===== config.mk =====
export PLATFORM = asap7
export DESIGN_NAME = multicycle_control_flat
export DESIGN_NICKNAME = d
export VERILOG_FILES = /design/src/rtl/multicycle_control_if.sv /design/src/rtl/multicycle_control.sv /design/src/flat_wrapper.sv
export SDC_FILE = /design/constraint.sdc
export NUM_CORES = 1
export LEC_CHECK = 0
export BUFFER_PORTS_ARGS = -buffer_cell BUFx2_ASAP7_75t_R
export CELL_PAD_IN_SITES_DETAIL_PLACEMENT = 0
export CELL_PAD_IN_SITES_GLOBAL_PLACEMENT = 1
export CORE_ASPECT_RATIO = 0.9
export CORE_MARGIN = 1
export CORE_UTILIZATION = 33
export CORNER = TC
export DETAILED_ROUTE_END_ITERATION = 12
export PLACE_DENSITY = 0.75
export SLEW_MARGIN = 20
export SYNTH_ARGS = -nofsm -noshare
export SYNTH_HDL_FRONTEND = slang
export SYNTH_SLANG_ARGS = --single-unit

===== constraint.sdc =====
# times in ps, capacitances in fF
create_clock -name clk -period 225 [get_ports clk]
set_input_delay 11.25 -clock clk [delete_from_list [all_inputs] [get_ports clk]]
set_output_delay 11.25 -clock clk [all_outputs]
set_load 10 [all_outputs]

===== src/rtl/multicycle_control_if.sv =====
// multicycle_control_if
//   Bundles the opcode/handshake inputs and the datapath control outputs of
//   the multi-cycle MIPS sequencer.
//   master : the sequencer (takes opcode, mem_ready; drives every control)
//   slave  : the datapath side (drives opcode, mem_ready; takes controls)
interface multicycle_control_if;
  logic [5:0] opcode;
  logic       mem_ready;
  logic       PCWrite;
  logic       PCWriteCond;
  logic       IorD;
  logic       MemRead;
  logic       MemWrite;
  logic       IRWrite;
  logic       MemToReg;
  logic       RegDst;
  logic       RegWrite;
  logic       Link;
  logic       ALUSrcA;
  logic [1:0] ALUSrcB;
  logic [3:0] ALUOp;
  logic       FunctEn;
  logic [1:0] PCSource;
  logic       illegal_op;
  logic       instr_done;
  logic [3:0] state;

  modport master (
    input  opcode, mem_ready,
    output PCWrite, PCWriteCond, IorD, MemRead, MemWrite, IRWrite, MemToReg,
           RegDst, RegWrite, Link, ALUSrcA, ALUSrcB, ALUOp, FunctEn, PCSource,
           illegal_op, instr_done, state
  );

  modport slave (
    output opcode, mem_ready,
    input  PCWrite, PCWriteCond, IorD, MemRead, MemWrite, IRWrite, MemToReg,
           RegDst, RegWrite, Link, ALUSrcA, ALUSrcB, ALUOp, FunctEn, PCSource,
           illegal_op, instr_done, state
  );
endinterface


===== src/rtl/multicycle_control.sv =====
// multicycle_control
//   Multi-cycle MIPS sequencer: steps each instruction through fetch, decode,
//   execute, memory and writeback, driving datapath selects/enables per step.
//   Ports:
//     clk    - rising-edge clock
//     rst_n  - asynchronous active-low reset (all outputs 0 while low)
//     bus    - multicycle_control_if.master (opcode, mem_ready in; controls,
//              illegal_op, instr_done, debug state out)
//   MEM_WAIT_EN: 1 = FETCH/MEMRD/MEMWR wait for mem_ready, 0 = never wait.
module multicycle_control #(
  parameter int unsigned MEM_WAIT_EN = 1
) (
  input  logic                  clk,
  input  logic                  rst_n,
  multicycle_control_if.master  bus
);

  typedef enum logic [3:0] {
    FETCH    = 4'd0,
    DECODE   = 4'd1,
    MEMADR   = 4'd2,
    MEMRD    = 4'd3,
    MEMWB    = 4'd4,
    MEMWR    = 4'd5,
    RTYPE_EX = 4'd6,
    RTYPE_WB = 4'd7,
    BRANCH   = 4'd8,
    JUMP     = 4'd9,
    IMM_EX   = 4'd10,
    IMM_WB   = 4'd11
  } state_t;

  localparam logic [5:0] OP_R     = 6'b000000;
  localparam logic [5:0] OP_J     = 6'b000010;
  localparam logic [5:0] OP_JAL   = 6'b000011;
  localparam logic [5:0] OP_BEQ   = 6'b000100;
  localparam logic [5:0] OP_BNE   = 6'b000101;
  localparam logic [5:0] OP_ADDI  = 6'b001000;
  localparam logic [5:0] OP_SLTI  = 6'b001010;
  localparam logic [5:0] OP_SLTIU = 6'b001011;
  localparam logic [5:0] OP_ANDI  = 6'b001100;
  localparam logic [5:0] OP_ORI   = 6'b001101;
  localparam logic [5:0] OP_XORI  = 6'b001110;
  localparam logic [5:0] OP_LUI   = 6'b001111;
  localparam logic [5:0] OP_LW    = 6'b100011;
  localparam logic [5:0] OP_SW    = 6'b101011;

  state_t state_q, state_d;
  logic   rdy;

  assign rdy = (MEM_WAIT_EN != 0) ? bus.mem_ready : 1'b1;

  // Immediate ALU codes; also re-used in IMM_WB since the IR holds opcode.
  function automatic logic [3:0] imm_aluop(input logic [5:0] op);
    case (op)
      OP_ANDI:  return 4'b1100;
      OP_ORI:   return 4'b1101;
      OP_XORI:  return 4'b1110;
      OP_SLTI:  return 4'b1010;
      OP_SLTIU: return 4'b1011;
      OP_LUI:   return 4'b1111;
      default:  return 4'b1000;
    endcase
  endfunction

  function automatic logic is_legal(input logic [5:0] op);
    case (op)
      OP_LW, OP_SW, OP_R, OP_BEQ, OP_BNE, OP_J, OP_JAL,
      OP_ADDI, OP_ANDI, OP_ORI, OP_XORI, OP_SLTI, OP_SLTIU, OP_LUI:
               return 1'b1;
      default: return 1'b0;
    endcase
  endfunction

  always_ff @(posedge clk or negedge rst_n) begin
    if (!rst_n) state_q <= FETCH;
    else        state_q <= state_d;
  end

  always_comb begin
    state_d = state_q;
    case (state_q)
      FETCH:    if (rdy) state_d = DECODE;
      DECODE: begin
        case (bus.opcode)
          OP_LW, OP_SW:   state_d = MEMADR;
          OP_R:           state_d = RTYPE_EX;
          OP_BEQ, OP_BNE: state_d = BRANCH;
          OP_J, OP_JAL:   state_d = JUMP;
          OP_ADDI, OP_ANDI, OP_ORI, OP_XORI, OP_SLTI, OP_SLTIU, OP_LUI:
                          state_d = IMM_EX;
          default:        state_d = FETCH;
        endcase
      end
      MEMADR:   state_d = (bus.opcode == OP_SW) ? MEMWR : MEMRD;
      MEMRD:    if (rdy) state_d = MEMWB;
      MEMWR:    if (rdy) state_d = FETCH;
      RTYPE_EX: state_d = RTYPE_WB;
      IMM_EX:   state_d = IMM_WB;
      default:  state_d = FETCH;
    endcase
  end

  // Outputs are forced to 0 while reset is held so nothing commits during
  // an abandoned instruction, even though FETCH itself is a reading state.
  always_comb begin
    bus.PCWrite     = 1'b0;
    bus.PCWriteCond = 1'b0;
    bus.IorD        = 1'b0;
    bus.MemRead     = 1'b0;
    bus.MemWrite    = 1'b0;
    bus.IRWrite     = 1'b0;
    bus.MemToReg    = 1'b0;
    bus.RegDst      = 1'b0;
    bus.RegWrite    = 1'b0;
    bus.Link        = 1'b0;
    bus.ALUSrcA     = 1'b0;
    bus.ALUSrcB     = 2'b00;
    bus.ALUOp       = 4'b0000;
    bus.FunctEn     = 1'b0;
    bus.PCSource    = 2'b00;
    bus.illegal_op  = 1'b0;
    bus.instr_done  = 1'b0;
    bus.state       = '0;
    if (rst_n) begin
      bus.state = state_q;
      case (state_q)
        FETCH: begin
          bus.MemRead = 1'b1;
          bus.ALUSrcB = 2'b01;
          bus.IRWrite = rdy;
          bus.PCWrite = rdy;
        end
        DECODE: begin
          bus.ALUSrcB = 2'b11;
          if (!is_legal(bus.opcode)) begin
            bus.illegal_op = 1'b1;
            bus.instr_done = 1'b1;
          end
        end
        MEMADR: begin
          bus.ALUSrcA = 1'b1;
          bus.ALUSrcB = 2'b10;
        end
        MEMRD: begin
          bus.IorD    = 1'b1;
          bus.MemRead = 1'b1;
        end
        MEMWB: begin
          bus.MemToReg   = 1'b1;
          bus.RegWrite   = 1'b1;
          bus.instr_done = 1'b1;
        end
        MEMWR: begin
          bus.IorD       = 1'b1;
          bus.MemWrite   = 1'b1;
          bus.instr_done = rdy;
        end
        RTYPE_EX: begin
          bus.ALUSrcA = 1'b1;
          bus.FunctEn = 1'b1;
        end
        RTYPE_WB: begin
          bus.RegDst     = 1'b1;
          bus.RegWrite   = 1'b1;
          bus.instr_done = 1'b1;
        end
        BRANCH: begin
          bus.ALUSrcA     = 1'b1;
          bus.PCWriteCond = 1'b1;
          bus.PCSource    = 2'b01;
          bus.instr_done  = 1'b1;
          bus.ALUOp       = (bus.opcode == OP_BNE) ? 4'b0101 : 4'b0100;
        end
        JUMP: begin
          bus.PCWrite    = 1'b1;
          bus.PCSource   = 2'b10;
          bus.instr_done = 1'b1;
          bus.Link       = (bus.opcode == OP_JAL);
          bus.RegWrite   = (bus.opcode == OP_JAL);
        end
        IMM_EX: begin
          bus.ALUSrcA = 1'b1;
          bus.ALUSrcB = 2'b10;
          bus.ALUOp   = imm_aluop(bus.opcode);
        end
        IMM_WB: begin
          bus.RegWrite   = 1'b1;
          bus.instr_done = 1'b1;
          bus.ALUOp      = imm_aluop(bus.opcode);
        end
        default: ;
      endcase
    end
  end

endmodule


===== src/flat_wrapper.sv =====
// flat-port wrapper written by rule: the top's interface ports become plain ports
module multicycle_control_flat 
#(
  parameter int unsigned MEM_WAIT_EN = 1
)
  (clk, rst_n, bus_opcode, bus_mem_ready, bus_PCWrite, bus_PCWriteCond, bus_IorD, bus_MemRead, bus_MemWrite, bus_IRWrite, bus_MemToReg, bus_RegDst, bus_RegWrite, bus_Link, bus_ALUSrcA, bus_ALUSrcB, bus_ALUOp, bus_FunctEn, bus_PCSource, bus_illegal_op, bus_instr_done, bus_state);
  multicycle_control_if bus_i ();
  input  logic clk;
  input  logic rst_n;
  input wire logic [$bits(bus_i.opcode)-1:0] bus_opcode;
  input wire logic [$bits(bus_i.mem_ready)-1:0] bus_mem_ready;
  output wire logic [$bits(bus_i.PCWrite)-1:0] bus_PCWrite;
  output wire logic [$bits(bus_i.PCWriteCond)-1:0] bus_PCWriteCond;
  output wire logic [$bits(bus_i.IorD)-1:0] bus_IorD;
  output wire logic [$bits(bus_i.MemRead)-1:0] bus_MemRead;
  output wire logic [$bits(bus_i.MemWrite)-1:0] bus_MemWrite;
  output wire logic [$bits(bus_i.IRWrite)-1:0] bus_IRWrite;
  output wire logic [$bits(bus_i.MemToReg)-1:0] bus_MemToReg;
  output wire logic [$bits(bus_i.RegDst)-1:0] bus_RegDst;
  output wire logic [$bits(bus_i.RegWrite)-1:0] bus_RegWrite;
  output wire logic [$bits(bus_i.Link)-1:0] bus_Link;
  output wire logic [$bits(bus_i.ALUSrcA)-1:0] bus_ALUSrcA;
  output wire logic [$bits(bus_i.ALUSrcB)-1:0] bus_ALUSrcB;
  output wire logic [$bits(bus_i.ALUOp)-1:0] bus_ALUOp;
  output wire logic [$bits(bus_i.FunctEn)-1:0] bus_FunctEn;
  output wire logic [$bits(bus_i.PCSource)-1:0] bus_PCSource;
  output wire logic [$bits(bus_i.illegal_op)-1:0] bus_illegal_op;
  output wire logic [$bits(bus_i.instr_done)-1:0] bus_instr_done;
  output wire logic [$bits(bus_i.state)-1:0] bus_state;
  assign bus_i.opcode = bus_opcode;
  assign bus_i.mem_ready = bus_mem_ready;
  assign bus_PCWrite = bus_i.PCWrite;
  assign bus_PCWriteCond = bus_i.PCWriteCond;
  assign bus_IorD = bus_i.IorD;
  assign bus_MemRead = bus_i.MemRead;
  assign bus_MemWrite = bus_i.MemWrite;
  assign bus_IRWrite = bus_i.IRWrite;
  assign bus_MemToReg = bus_i.MemToReg;
  assign bus_RegDst = bus_i.RegDst;
  assign bus_RegWrite = bus_i.RegWrite;
  assign bus_Link = bus_i.Link;
  assign bus_ALUSrcA = bus_i.ALUSrcA;
  assign bus_ALUSrcB = bus_i.ALUSrcB;
  assign bus_ALUOp = bus_i.ALUOp;
  assign bus_FunctEn = bus_i.FunctEn;
  assign bus_PCSource = bus_i.PCSource;
  assign bus_illegal_op = bus_i.illegal_op;
  assign bus_instr_done = bus_i.instr_done;
  assign bus_state = bus_i.state;
  multicycle_control #(.MEM_WAIT_EN(MEM_WAIT_EN)) u_core (.clk(clk), .rst_n(rst_n), .bus(bus_i));
endmodule

==> summary.txt <==
Outcome
  • Outcome: finished with violations
  • Violated checks: setup timing

Placement
  • Port bufs: 34
  • DP Wirelength: approximately 270 um
  • Gpl congestion: slightly below 0.5

Synthesis
  • Largest family of logic cells by synthesized area: simple AND/OR/NAND/NOR gates
  • Simple logic cell fraction of the synthesized area: between 40% and 50%
  • Synth area leaders: DFFASRHQNx1 (12%), AND3x1 (9.4%), AND4x1 (8.4%)
  • Largest area contributor in the netlist: DFFASRHQNx1
  • Ys flop type: DFFASRHQNx1
  • Post-synthesis register bit count: 4
  • Async SR Flop Fraction: between 90% and 100%
  • Compound-cell area share of the yosys netlist: about 23%
  • Top cell type's share of synthesized area: about 12%
  • Mapped Cells: about 110
  • Average size of a mapped cell: 0.110 um2
  • Register area share after synthesis: between 10 and 15%
  • Synthesized area: about 12 um2
  • Synth warn: 1
  • Post-synthesis xor/xnor area fraction: roughly 2.6%
  • Yosys cell types: 36
  • Area share of fa/ha/maj cells after synthesis: around 1.1%

Power
  • Pwr/cell area: roughly 26000 nW/um2
  • Largest vdd supply drop: 7.80 mV
  • Lkg Pwr: roughly 28 nW
  • Final total power: between 0.5 and 0.6 mW

STA
  • Tmin final: approximately 260 ps
  • Setup ws final: -38.4 ps
  • Max-slew violations: 0
  • Least-Margin Pin Slew: a little over 50 ps
  • Setup tns final: -471 ps
  • Fmax: 3800 MHz
  • RSZ-0062 raised after global routing: yes
  • Fin crit share: 117%
  • Finish-stage setup viols: 23
  • Worst Clk Skew: 1.50 ps
  • Final hold slack: roughly 6.5 ps
  • Fin. Hold Viols: 0
  • Relative slew margins: 84.2%

Routing
  • Vias per cell: between 6 and 7
  • DRT Pass-1 Iters: 2
  • WL per Instance: between 1.5 and 2 um
  • DRC: 0
  • Antenna-violating nets left: 0
  • Drt total wl: ~370 um
  • Vias: around 1300
  • Wire length on M3: about 190 um
  • WL M2: ~130 um
  • Iteration-0 DRC Markers: 27
  • Max Used Layer: M5
  • M4 wire len: ~32 um

Layout
  • Fill cells: between 150 and 200
  • Largest register by flop count: u_core.state_q
  • Ant diodes: 0
  • Commonest non-fill, non-tap cell in the layout: BUFx6f
  • Number of nets in the layout: roughly 190
  • Largest regs: u_core.state_q x4
  • Max reg flops: 4
  • Most frequent cells in the layout: BUFx6f (33), BUFx3 (19), BUFx2 (15)
  • Share of post-route cells with drive strength above 1: ~66%
  • Area delta synth->final: 79.7%

Clock tree
  • Clock Latency Late Sink: 34 ps
  • Clock sinks: 4
  • Clock buffer depth: 2
  • Htree depth: 1
  • Clock-pin slew on the worst setup and hold paths: slightly above 10 ps
  • CTS tree: built
  • Root Buffer: BUFx2
  • CTS Buf Count: 3

Min path
  • Worst Hold Class: primary input to asynchronous set/reset pin

Worst setup path
  • Cell class contributing the biggest share of worst-path delay: flip-flops
  • Critical Path Source Type: flop
  • Crit end category: output pin
  • Crit path cell chain: BUFx3 -> XNOR2x2 -> OA211x2 -> OR2x6 -> BUFx12f
  • CP Class: flop to output pin
  • CP Data Arrival Time: roughly 250 ps
  • CP max stage delay: 68 ps
  • Slowest-stage cell, CP: DFFASRHQNx1
  • Buf+Inv Stages, Crit Path: 2
  • CP Max Fanout: 5
  • Critical Path RT: around 210 ps

Floorplan
  • I/O pin cnt: 35
  • Die H: between 7 and 8 um
  • Row count: 21
  • Die area: approximately 65 um2
  • Initial Util: 33.7%
  • Die Width: roughly 8.4 um
  • CORE AREA: about 36 um2

Global route
  • Largest net degree at the start of global routing: 19
  • Grt ovf: 0
  • Vias in the first global route: 1252
  • First-pass GRT wire length: around 600 um
  • Total global-route track usage: 7.10%

Run
  • Max cap viols: 0
[worst paths after layout]
kind                              startpoint                 to  slack, ps  depth (start not counted)
max in group asynchronous              rst_n  u_core.state_q[0]        194                          3
min                                    rst_n  u_core.state_q[3]          6                          3
min in group clk               bus_opcode[5]  u_core.state_q[3]         41                          5
max                        u_core.state_q[1]       bus_RegWrite        -38                          5
min reg2reg                u_core.state_q[0]  u_core.state_q[3]         96                          2
max reg2reg                u_core.state_q[0]  u_core.state_q[1]        -33                          7
[cell families (layout without fill, tap and decap cells)]
kind of cell / Yosys count / in the layout
buffers and inverters: 26 / 86
AOI/OAI and AO/OA: 24 / 24
DFF: 4 / 4
xor gates and xnor gates: 2 / 2
other: 1 / 4
adders and majority gates: 1 / 1
and+or+nand+nor: 53 / 53
[Yosys cell counts, drive strengths merged (3+ instances only)]
cell	number
BUF	14
AND2	10
DFFASRHQN	4
OR2	4
AND4	10
OR3	4
INV	12
AO21	8
AND3	15
OA211	5
AND5	4
OA21	4
NOR3	3
[through the flow]
| stage | instances | cell area (um2) | worst slack (ps) | util [%] |
|---|---|---|---|---|
| global placement | 199 | 17.0 | -14.1 | 47.0 |
| CTS | 213 | 21.0 | -37.5 | 58.2 |
| global route | 216 | 21.9 | -44.3 | 60.5 |
| detailed placement | 199 | 17.0 | -13.6 | 47.0 |
| finish | 216 | 21.9 | -38.4 | 60.5 |
| floorplan | 114 | 12.4 | -30.8 | - |
[tightest hold or removal path, delay by kind of cell]
kind                   cells  cell delay (ps)
buffers and inverters      3               55
[power by group]
group | internal [mW] | switching [mW] | total (mW)
Sequential | 0.0311 | 0.00727 | 0.0384
Combinational | 0.261 | 0.244 | 0.506
Clock | 0.0134 | 0.00853 | 0.0219
Total | 0.306 | 0.260 | 0.566
[area by class of cell]
class	instances	area (um2)	share of cell area (%)
Tap cell	42	1.22	5.60
Tie cell	4	0.175	0.801
Sequential cell	4	1.52	6.94
Timing Repair Buffer	71	8.89	40.7
Inverter	12	0.671	3.07
Clock buffer	3	0.219	1.00
Multi-Input combinational cell	80	9.16	41.9
[timing repair]
item	4_1_cts	5_1_grt
resized for setup	88	15
hold buffers	2	0
gates cloned	0	0
setup buffers	9	4
pin swaps	17	16
hold endpoints to repair	1	0
setup endpoints to repair	27	27
[layer usage]
metal,vias up,GRT usage (%)
M6,0,0
M4,16,0.520
M1,524,-
M5,0,2.80
M3,89,15.8
M2,695,15.2
M7,-,0
Note: power is estimated with default switching activity, not from simulation.
